[src/rtl/pipeline_hazard_ctrl.sv]
// Stall/flush controller for the five-stage pipeline: load-use interlock, taken-branch squash,
// data-memory wait freeze with timeout, and saturating stall/flush performance counters.
module pipeline_hazard_ctrl #(
    parameter int unsigned MEM_TIMEOUT = 15,
    parameter int unsigned CNT_W       = 16
) (
    input  logic             clk,
    input  logic             rst,
    input  logic             id_valid,
    input  logic [3:0]       id_rs1,
    input  logic [3:0]       id_rs2,
    input  logic             id_uses_rs1,
    input  logic             id_uses_rs2,
    input  logic             exe_memRead,
    input  logic             exe_wen,
    input  logic [3:0]       exe_waddr,
    input  logic             branch_taken,
    input  logic             dm_req,
    input  logic             dm_ready,
    output logic             pc_stall,
    output logic             if_id_stall,
    output logic             if_id_flush,
    output logic             id_exe_stall,
    output logic             id_exe_bubble,
    output logic             exe_dm_stall,
    output logic             dm_wb_bubble,
    output logic             mem_timeout,
    output logic [1:0]       ctrl_state,
    output logic [CNT_W-1:0] stall_cycles,
    output logic [CNT_W-1:0] flush_count
);

    localparam int unsigned WAIT_W = (MEM_TIMEOUT < 2) ? 1 : $clog2(MEM_TIMEOUT + 1);

    typedef enum logic [1:0] {
        StRun     = 2'd0,
        StMemWait = 2'd1,
        StError   = 2'd2
    } state_e;

    state_e            state_q;
    logic [WAIT_W-1:0] wait_cnt_q;
    logic              load_use;
    logic              freeze;

    assign load_use = exe_memRead && exe_wen && (exe_waddr != 4'd0) && id_valid &&
                      ((id_uses_rs1 && (id_rs1 == exe_waddr)) ||
                       (id_uses_rs2 && (id_rs2 == exe_waddr)));

    assign freeze = ((state_q == StRun) && dm_req && !dm_ready) ||
                    ((state_q == StMemWait) && !dm_ready) ||
                    (state_q == StError);

    // Freeze outranks branch because a frozen EXE holds the branch until it can flush.
    always_comb begin
        pc_stall      = 1'b0;
        if_id_stall   = 1'b0;
        if_id_flush   = 1'b0;
        id_exe_stall  = 1'b0;
        id_exe_bubble = 1'b0;
        exe_dm_stall  = 1'b0;
        dm_wb_bubble  = 1'b0;
        if (freeze) begin
            pc_stall     = 1'b1;
            if_id_stall  = 1'b1;
            id_exe_stall = 1'b1;
            exe_dm_stall = 1'b1;
            dm_wb_bubble = 1'b1;
        end else if (branch_taken) begin
            if_id_flush   = 1'b1;
            id_exe_bubble = 1'b1;
        end else if (load_use) begin
            pc_stall      = 1'b1;
            if_id_stall   = 1'b1;
            id_exe_bubble = 1'b1;
        end
    end

    always_ff @(posedge clk or negedge rst) begin
        if (!rst) begin
            state_q     <= StRun;
            wait_cnt_q  <= '0;
            mem_timeout <= 1'b0;
        end else begin
            unique case (state_q)
                StRun: begin
                    if (dm_req && !dm_ready) begin
                        state_q    <= StMemWait;
                        wait_cnt_q <= WAIT_W'(1);
                    end
                end
                StMemWait: begin
                    if (dm_ready) begin
                        state_q    <= StRun;
                        wait_cnt_q <= '0;
                    end else if (wait_cnt_q == WAIT_W'(MEM_TIMEOUT)) begin
                        state_q     <= StError;
                        mem_timeout <= 1'b1;
                    end else begin
                        wait_cnt_q <= wait_cnt_q + WAIT_W'(1);
                    end
                end
                StError: begin
                    state_q <= StError;
                end
                default: begin
                    state_q    <= StRun;
                    wait_cnt_q <= '0;
                end
            endcase
        end
    end

    assign ctrl_state = state_q;

    always_ff @(posedge clk or negedge rst) begin
        if (!rst) begin
            stall_cycles <= '0;
            flush_count  <= '0;
        end else begin
            if (pc_stall && (stall_cycles != {CNT_W{1'b1}})) begin
                stall_cycles <= stall_cycles + CNT_W'(1);
            end
            if (if_id_flush && (flush_count != {CNT_W{1'b1}})) begin
                flush_count <= flush_count + CNT_W'(1);
            end
        end
    end

endmodule

[config.mk]
export PLATFORM = asap7
export DESIGN_NAME = pipeline_hazard_ctrl
export DESIGN_NICKNAME = d
export VERILOG_FILES = /design/src/rtl/pipeline_hazard_ctrl.sv
export SDC_FILE = /design/constraint.sdc
export NUM_CORES = 1
export LEC_CHECK = 0
export BUFFER_PORTS_ARGS = -buffer_cell BUFx4_ASAP7_75t_R
export CORE_MARGIN = 1
export CORE_UTILIZATION = 49
export CORNER = BC
export DETAILED_ROUTE_END_ITERATION = 8
export PLACE_DENSITY = 0.84
export SLEW_MARGIN = 25
export SYNTH_ARGS = -nofsm -noshare
export SYNTH_HDL_FRONTEND = slang
export SYNTH_SLANG_ARGS = --single-unit
[constraint.sdc]
# times in ps, capacitances in fF
create_clock -name clk -period 220 [get_ports clk]
set_clock_uncertainty 5 [all_clocks]
set_input_delay 11 -clock clk [delete_from_list [all_inputs] [get_ports clk]]
set_output_delay 11 -clock clk [all_outputs]
set_load 3 [all_outputs]
Word-level counts from Yosys, hierarchy flattened
Index checks and enable logic that the tools add are counted.

Logic and storage cells: 57. Output and inout bits: 42. Register bits: 39. Input bits: 22.

Bitwise logic cells: 2. Eq/ne operators: 10. Muxes and demuxes: 16. $add $sub $neg: 3. Reduce and logical (&&, ||, !) cells: 21.

Operator list (count): $add A16 B1 Y16 const B (2); $ne A16 B16 Y1 const B (2); $logic_and A1 B1 Y1 (12); $mux W4 (3); $pmux W4 S3 (1); $eq A4 B4 Y1 (2); $mux W1 (8); $mux W2 (3); $pmux W2 S3 (1); $reduce_and A3 Y1 (2); $add A4 B1 Y4 const B (1); $eq A4 B4 Y1 const B (1); $reduce_bool A4 Y1 (1); $logic_or A1 B1 Y1 (3); $ne A3 B2 Y1 const B (1); $ne A3 B3 Y1 const B (1); $eq A2 B1 Y1 const B (1); $eq A2 B2 Y1 const B (1); $logic_not A2 Y1 (1); $ne A2 B1 Y1 const B (1); $not A1 Y1 (2); $reduce_and A2 Y1 (1); $logic_not A1 Y1 (1).

Logic depth before layout (Yosys ltp)
Gate-level depths: netlist (run 1).

Depth in word-level cells: 8. Mapped depth: 7. Mapped depth without buffers: 6.

Worst setup path after synthesis (run 1)
Ideal clock, no wire load.

Kind: flip-flop to flip-flop. From: reg flush_count[2]. To: reg flush_count[4]. Path buffers: 1. Setup time: 14.7 ps. Period minus slack after synthesis: 249.9 ps. Arrival time: 230.2 ps. Cell stages (with the launch flop): 8. Required time: 200.3 ps. Slack: -29.9 ps. Path through: DFFASRHQNx1 -> OR3x1 -> OR5x1 -> BUFx3 -> OR4x1 -> OAI21x1 -> OR5x1 -> XNOR2x2.

Cells in the longest elaborated chain, start to end: 2. Elaborated cells on any way between the ends: 3. Classes of those cells: add/sub: 1; eq/ne: 1; reduce/logical: 1.

Ends and longest elaborated chain: start, declared (RTL line 30) `output logic [CNT_W-1:0] flush_count`; start signal, assigned (RTL line 125) `flush_count <= flush_count + CNT_W'(1);`; parallel branches: the longest is 2 deep, another holds $add A16 B1 Y16.

Parallel ways; which one is timed is not known. A chain may end at the register's enable or synchronous reset.

Final worst setup path (run 1)
From: reg stall_cycles[5]. To: reg stall_cycles[9].

Cells in the longest elaborated chain, start to end: 2. Elaborated cells on any way between the ends: 3. Classes of those cells: add/sub: 1; eq/ne: 1; reduce/logical: 1.

Ends and longest elaborated chain: start, declared (RTL line 29) `output logic [CNT_W-1:0] stall_cycles,`; start signal, assigned (RTL line 122) `stall_cycles <= stall_cycles + CNT_W'(1);`; parallel branches: the longest is 2 deep, another holds $add A16 B1 Y16.

Parallel ways; which one is timed is not known.

==> results.cfg, run 1 <==
[power_and_ir_drop]
ir_worst_vdd_mv = 3.00
power-per-cell-area_nw_per_um2 = 8840
p_total_uw = 414
p_leak_uw = 0.0351

[setup_path]
crit_required_ps = 243
critPathLaunchType = register
cp-startpoint = stall_cycles[5]
crit_fanout = 5
crit_path_end_kind = register
r2r_cells = 6
r2r_start = stall_cycles[5]
r2r_slack_ps = -7
arrival_ps = 250
path_class = register to register

[synth]
yosysTopAreaCellShare = 0.451
syn_area_sq_um = 32.7
postSynthRegisterBits = 39
syn_inst = 234
synth_area_leaders = DFFASRHQNx1 (45%), XNOR2x2 (12%), INVx1 (7.1%)
yosysUniqueCellTypes = 25
syn_area_per_cell_sq_um = 0.140
yosys-top-cells-count = INVx1 (53), DFFASRHQNx1 (39), XNOR2x2 (25)
async_reset_ff_frac = 1.00
ys_seq_area_frac = 0.451
yosysMostFrequentCell = INVx1
synth-warning-count = 1
synth_top_cell_by_area = DFFASRHQNx1
synth_flop_cell = DFFASRHQNx1

[outcome]
run_status = finished, violations left
violations = negative setup slack

[timing]
max_freq_mhz = 4400
fin_crit_sh = 1.03
setup_viol = 7
rsz0062_at_grt = true
max_slew_margin = 0.583
finalWorstSetupSlack_ps = -7.39
hold_viol = 0
worst_pin_slew_ps = 133
report.final.slew_viol_count = 0
min_period_ps = 227

[die]
rows = 29
dieArea_sq_um = 104
dieHeight_um = 10.2
die_w_um = 10.2
coreArea_sq_um = 63.4
ios = 64
start_util = 0.516

[clock_tree]
numCtsBuffers = 5
clock-root-buffer = BUFx2
cts_tree = done
cts_sinks = 39
clkLatencyLatePin_ps = 40
cts_buffer_depth = 2
h-tree-depth = 2
path_clk_slew_ps = 26

[hold_path]
hold_path_startpoint = dm_ready
min_path_cells = 4
hp-class = input port to register

[place]
placement.io_buffers = 63
dp_hpwl_um = 523
gp_congestion = 0.551
dpl_worst_slack_ps = -7.65

[detailed_routing]
dr.max_layer_used = M5
vias = 2638
wl_m2_um = 227
vias_per_cell = 6.04
wl_per_cell_um = 1.53
wirelength_um = 667
ant_nets = 0
dr_wl_m3_um = 329
drtPass1Iterations = 3
drc = 0
drt-initial-drc-count = 35
wl_m4_um = 91

[finish]
drive_gt1_frac = 0.464
fill_cells = 316
multi_input_area_sq_um = 15.1
syn_to_final_growth_pct = 43.0
n_antenna_cell = 0
regArea_sq_um = 14.8
fin_nets = 400

[job]
cap_violations = 0

[global_route]
first_global_vias = 2506
grt_max_degree = 40
grt_use_total = 0.0823
grt_pass1_wl_mm = 1.09
gr-total-overflow = 0
## registers in the layout (all words and copies together) (netlist names)
signal,count
flush_count,16
stall_cycles,16
wait_cnt_q,4
ctrl_state,2
mem_timeout,1
## worst paths after layout
kind	to
max in group asynchronous	mem_timeout
worst min-delay path	mem_timeout
worst max-delay path	stall_cycles[9]
min in group asynchronous	flush_count[15]
worst max register to register	stall_cycles[9]
worst min register to register	mem_timeout
## power breakdown
group	internal [uW]	total, uW	switching [uW]	leakage [uW]
combinational	20.9	41.4	20.4	0.0299
sequential	196	196	0.713	0.00462
clock	84.4	176	91.6	0.000647
## timing repair
action / 4_1_cts / 5_1_grt
hold buffers: 3 / 0
endpoints found under the hold margin: 41 / 0
setup buffers: 5 / 4
cloned: 2 / 0
gates resized for setup: 5 / 1
pin swaps: 10 / 13
endpoints found under the setup margin: 19 / 25
## routing by layer
metal | vias up | GRT usage
M6 | 0 | 0
M1 | 1016 | -
M7 | - | 0
M5 | 0 | 0.0193
M3 | 172 | 0.169
M2 | 1417 | 0.168
M4 | 33 | 0.0463
## stage by stage
step,cell area [sq um],instances,utilization,hold slack [ps],TNS [ps]
final,46.8,437,0.738,7.02,-30.6
after global routing,46.8,437,0.738,5.54,-92.4
after CTS,46.4,433,0.732,5.30,-39.1
after detailed placement,44.6,415,0.704,21.0,-40.6
after global placement,44.6,415,0.704,21.3,-6.80
after floorplan,34.5,272,-,-10.9,-228
## area by class of cell
type | count | area share
clock buffers | 7 | 0.0165
clock inverters | 1 | 0.00156
inverters | 54 | 0.0508
multi-input cells | 132 | 0.323
flip-flops and latches | 39 | 0.316
well taps | 58 | 0.0361
tie cells | 39 | 0.0364
repair buffers | 107 | 0.220
## kinds of logic after synthesis
logic type	after synthesis	share of synthesized area
AND/OR/NAND/NOR	60	0.171
other	1	0.00134
buffers and inverters	63	0.0931
XOR/XNOR	25	0.122
flip-flops	39	0.451
AO/OA/AOI/OAI	46	0.161
## layout by cell type, fill, tap and decap left out
cell type | synthesis | final
BUFx4 | 0 | 63
INVx1 | 53 | 53
DFFASRHQNx1 | 39 | 39
TIEHIx1 | 1 | 39
BUFx3 | 1 | 39
XNOR2x2 | 25 | 25
OR3x1 | 14 | 12
OA211x2 | 11 | 11
OAI21x1 | 9 | 10
OR4x1 | 9 | 9
OA21x2 | 9 | 9
BUFx2 | 8 | 9
AO21x1 | 8 | 8
NOR2x1 | 7 | 7
AND3x1 | 6 | 6
OR5x1 | 6 | 6
AND2x2 | 6 | 5
NAND2x1 | 5 | 4
OR2x2 | 4 | 4
AND4x1 | 3 | 3
AOI22x1 | 3 | 3
AOI21x1 | 3 | 3
OR3x2 | 0 | 2
INVx2 | 1 | 1
AO211x2 | 1 | 1
NAND2x2 | 0 | 1
OA222x2 | 1 | 1
AND2x4 | 0 | 1
AO32x1 | 1 | 1
BUFx12 | 0 | 1
INVx3 | 0 | 1
BUFx8 | 0 | 1
BUFx6f | 0 | 1
## worst max-delay path: stages (launching register included)
cell and delay (ps):
DFFASRHQNx1 46, OR4x1 29, OR5x1 36, OR3x2 31, AND2x2 18, OA211x2 28, XNOR2x2 22
Power figures use the tool's default switching activity.
==> inputs of run 2 (changes only) <==
==> constraint.sdc (replaced) <==
# times in ps, capacitances in fF
create_clock -name clk -period 200 [get_ports clk]
set_clock_uncertainty 5 [all_clocks]
set_input_delay 10 -clock clk [delete_from_list [all_inputs] [get_ports clk]]
set_output_delay 10 -clock clk [all_outputs]
set_load 3 [all_outputs]
==> run 2 against run 1 <==
The flow still finishes with violations (negative setup slack). Hold slack worse by 4.1 ps. Core utilization up 2.5 points. Via count up 0.91%. Power up 20%. Maximum frequency down 0.68%. Clock-buffer cell count up 1. Combinational power up 11%. Cell count up 2.3%. Largest cell class unchanged. Largest power group is now clock.
==> results.cfg, run 2 (synthesized netlist as in run 1, its figures left out) <==
[finish]
utilization = 0.763
final_cell_mix = BUFx4 (58), INVx1 (53), BUFx3 (48)
final_common_cell = BUFx4
syn_to_final_growth_pct = 47.7
layout.cells.non_filler = 447
drive_gt1_frac = 0.481
final_cell_area_sq_um = 48.4
reg_top3 = flush_count x16, stall_cycles x16, wait_cnt_q x4
n_antenna_cell = 0
fin_nets = 410

[clock_tree]
clkLatencyLatePin_ps = 39
clock-root-buffer = BUFx2
cts_sinks = 39
cts_tree = done
numCtsBuffers = 5
cts_buffer_depth = 2
h-tree-depth = 2
path_clk_slew_ps = 26

[power_and_ir_drop]
clockPowerShare = 0.472
p_seq_frac = 0.435
p_switching_uw = 122
power-per-cell-area_nw_per_um2 = 10300
p_leak_uw = 0.0380
ir_worst_vdd_mv = 3.07
switching_share = 0.246
comb_power_share = 0.093
intPower_uw = 374

[timing]
fin_crit_sh = 1.14
finalWorstSetupSlack_ps = -29.0
max_freq_mhz = 4370
max_slew_margin = 0.587
setup_viol = 32
report.final.slew_viol_count = 0
hold_viol = 0
worst_pin_slew_ps = 132
rsz0062_at_grt = true
hold_slack_ps = 2.96
min_period_ps = 229

[outcome]
run_status = finished, violations left
violations = negative setup slack

[die]
dieHeight_um = 10.2
dieArea_sq_um = 104
start_util = 0.516
die_w_um = 10.2
rows = 29
coreArea_sq_um = 63.4
ios = 64

[place]
place_area_sq_um = 45.7
dp_hpwl_um = 528
gp_congestion = 0.550
placement.io_buffers = 63
dpl_worst_slack_ps = -26.3
place_inst = 426

[detailed_routing]
wl_per_cell_um = 1.53
drtPass1Iterations = 4
drt-initial-drc-count = 77
vias = 2662
wirelength_um = 685
vias_per_cell = 5.96
drc = 0
ant_nets = 0

[hold_path]
hp-class = input port to register
hold_path_startpoint = dm_ready
whs_endpoint = ctrl_state[0]
min_path_cells = 4

[setup_path]
crit_path_end_kind = register
reg2reg_to = stall_cycles[9]
path_class = register to register
r2r_start = stall_cycles[3]
crit_required_ps = 222
crit_fanout = 4
r2r_slack_ps = -29
arrival_ps = 250
critPathLaunchType = register
r2r_cells = 6

[job]
cap_violations = 0

[global_route]
gr-total-overflow = 0
grt_pass1_wl_mm = 1.12
grt_use_total = 0.0833
grt_max_degree = 40
first_global_vias = 2598
-- run 2: repair_timing --
action / in CTS / in global routing
setup buffers: 5 / 5
cloned: 2 / 0
gates resized for setup: 12 / 6
endpoints found under the hold margin: 39 / 0
pin swaps: 16 / 8
endpoints found under the setup margin: 34 / 38
hold buffers: 2 / 0
-- run 2: layout make-up --
class / instances / area (sq um)
tap: 58 / 1.69
timing repair buffer: 117 / 11.5
inverter: 54 / 2.38
clock buffer: 8 / 1.06
fill: 301 / 15.0
sequential: 39 / 14.8
multi-input combinational: 132 / 15.3
tie: 39 / 1.71
-- run 2: how the worst max path moves through the flow --
| stage | start | endpoint | cells past startpoint |
|---|---|---|---|
| final | stall_cycles[3] | stall_cycles[9] | 6 |
| after global routing | stall_cycles[3] | stall_cycles[9] | 6 |
| after CTS | stall_cycles[7] | stall_cycles[9] | 6 |
| after detailed placement | flush_count[2] | flush_count[10] | 6 |
| after global placement | stall_cycles[7] | stall_cycles[9] | 6 |
| after floorplan | stall_cycles[0] | stall_cycles[9] | 6 |
-- run 2: routing by layer --
metal | up-vias | wire length (um) | track usage
M3 | 169 | 334 | 0.166
M1 | 1036 | - | -
M2 | 1424 | 232 | 0.172
M7 | - | 0 | 0
M5 | 0 | 24 | 0.0231
M6 | 0 | 0 | 0
M4 | 33 | 93 | 0.0479
-- run 2: power groups by stage --
stage / clock (uW) / sequential [uW] / combinational, uW
2_1_floorplan: 0 / 223 / 20.4
3_3_place_gp: 0 / 223 / 44.4
3_5_place_dp: 0 / 223 / 44.8
4_1_cts: 236 / 216 / 45.6
5_1_grt: 243 / 216 / 48.2
6_report: 234 / 216 / 46.0
-- run 2: critical path, stage by stage, from the launching register on --
cell and delay, ps:
DFFASRHQNx1 46, OR4x1 31, OR5x1 35, OR3x1 29, AND2x2 20, OA211x2 28
XNOR2x2 22
-- run 2: metrics by stage --
| stage | power (uW) | setup TNS [ps] |
|---|---|---|
| after floorplan | 243 | -754 |
| after global placement | 267 | -354 |
| after detailed placement | 268 | -447 |
| after CTS | 497 | -493 |
| after global routing | 507 | -668 |
| final | 496 | -510 |
==> inputs of run 3 (changes only) <==
--- a/config.mk
+++ b/config.mk
@@ -15,3 +15,4 @@
 export SYNTH_ARGS = -nofsm -noshare
 export SYNTH_HDL_FRONTEND = slang
 export SYNTH_SLANG_ARGS = --single-unit
+export TNS_END_PERCENT = 30
==> run 3 against run 2 <==
Core utilization about the same. The flow still finishes with violations (negative setup slack). Maximum frequency decreased by 0.25%. Wire length decreased by 0.88%.
==> results.cfg, run 3 (synthesized netlist as in run 1, its figures left out) <==
[outcome]
run_status = finished, violations left
violations = negative setup slack

[clock_tree]
cts_buffer_depth = 2
numCtsBuffers = 5
h-tree-depth = 2
clock-root-buffer = BUFx2
clkLatencyLatePin_ps = 41
cts_sinks = 39
cts_tree = done
path_clk_slew_ps = 30

[finish]
layout.cells.non_filler = 449
syn_to_final_growth_pct = 47.8
fill_cells = 292
fin_nets = 412
multi_input_area_sq_um = 15.5
final_cell_mix = BUFx4 (57), INVx1 (53), BUFx3 (49)
drive_gt1_frac = 0.486
final_common_cell = BUFx4
n_antenna_cell = 0
regArea_sq_um = 14.8
final_cell_area_sq_um = 48.4
reg_top3 = flush_count x16, stall_cycles x16, wait_cnt_q x4

[detailed_routing]
vias_per_cell = 5.97
drt-initial-drc-count = 45
wirelength_um = 679
ant_nets = 0
wl_m4_um = 99
dr_wl_m3_um = 324
drc = 0
vias = 2682
wl_m2_um = 233
wl_per_cell_um = 1.51
drtPass1Iterations = 3

[timing]
hold_viol = 0
worst_pin_slew_ps = 127
fin_setup_tns_ps = -597
fin_crit_sh = 1.15
max_freq_mhz = 4360
max_slew_margin = 0.602
setup_viol = 34
rsz0062_at_grt = true
finalWorstSetupSlack_ps = -29.5
report.final.slew_viol_count = 0
min_period_ps = 230

[setup_path]
crit_required_ps = 223
critPathLaunchType = register
path_class = register to register
cp_slowest_cell = DFFASRHQNx1
crit_fanout = 5
crit_path_end_kind = register
arrival_ps = 252
crit_chain = OR4x1 -> OR5x1 -> OR3x2 -> BUFx3 -> OA211x2 -> XNOR2x2
max_stage_delay_ps = 47

[place]
place_area_sq_um = 45.5
gp_congestion = 0.573
dp_hpwl_um = 528
place_inst = 425
placement.io_buffers = 63

[die]
rows = 29
dieArea_sq_um = 104
coreArea_sq_um = 63.4
start_util = 0.516
ios = 64
dieHeight_um = 10.2
die_w_um = 10.2

[global_route]
grt_use_total = 0.0808
gr-total-overflow = 0
first_global_vias = 2503
grt_max_degree = 40
grt_pass1_wl_mm = 1.08

[power_and_ir_drop]
clockPowerShare = 0.364
p_leak_uw = 0.0382
p_seq_frac = 0.524
p_switching_uw = 130
ir_worst_vdd_mv = 2.81
intPower_uw = 282
switching_share = 0.316
comb_power_share = 0.112
p_total_uw = 412
power-per-cell-area_nw_per_um2 = 8520

[job]
cap_violations = 0

[hold_path]
hp-class = input port to register
## run 3: changes by cell type in the layout (fill, tap and decap cells not counted), moves of 2 or more
cell / before / now
INVx3: 0 / 2
BUFx12: 3 / 0
BUFx6f: 8 / 10
AND2x2: 5 / 3
AND2x4: 1 / 3
## run 3: timing repair
item | in CTS | in global routing
hold buffers | 2 | 1
pin swaps | 20 | 18
endpoints found under the setup margin | 35 | 36
gates resized for setup | 13 | 14
cloned | 1 | 1
setup buffers | 3 | 8
hold endpoints to repair | 39 | 3
## run 3: stage by stage
| stage | utilization | hold WS, ps | worst slack, ps |
|---|---|---|---|
| 2_1_floorplan | - | -11.9 | -39.4 |
| 3_3_place_gp | 0.717 | 18.0 | -25.4 |
| 3_5_place_dp | 0.717 | 18.2 | -31.2 |
| 4_1_cts | 0.742 | 0.369 | -27.6 |
| 5_1_grt | 0.763 | 4.92 | -32.6 |
| 6_report | 0.763 | 5.46 | -29.5 |
## run 3: routing by layer
metal	global-route usage	share of wire
M7	0	0
M6	0	0
M5	0.0223	0.032
M4	0.0435	0.15
M3	0.158	0.48
M2	0.173	0.34
## run 3: area by class of cell
| class | instances | share of cell area |
|---|---|---|
| multi-input cells | 132 | 0.320 |
| flip-flops and latches | 39 | 0.305 |
| repair buffers | 119 | 0.243 |
| inverters | 54 | 0.0491 |
| tie cells | 39 | 0.0352 |
| well taps | 58 | 0.0349 |
| clock buffers | 5 | 0.00753 |
| clock inverters | 3 | 0.00482 |
## run 3: path summary, 6_finish.rpt
check / cells past startpoint / from / end / slack [ps]
min in group asynchronous: 3 / rst / wait_cnt_q[0] / 9
max in group asynchronous: 3 / rst / stall_cycles[8] / 153
hold / removal: 5 / branch_taken / flush_count[13] / 5
hold reg to reg: 1 / mem_timeout / mem_timeout / 34
setup reg to reg: 6 / stall_cycles[4] / stall_cycles[7] / -30
setup / recovery: 6 / stall_cycles[4] / stall_cycles[7] / -30
## run 3: worst max-delay path, delay by kind of cell, from the launching register on
kind,cells,cell delay [ps]
DFF,1,47
AOI/OAI and AO/OA,1,28
and+or+nand+nor,3,98
xor gates and xnor gates,1,22
buffers and inverters,1,17
## run 3: power groups by stage
stage	registers (uW)	clock network (uW)	logic [uW]
floorplan	223	0	20.4
global placement	223	0	44.3
detailed placement	223	0	44.8
CTS	216	150	45.6
global route	216	160	48.7
finish	216	150	46.4
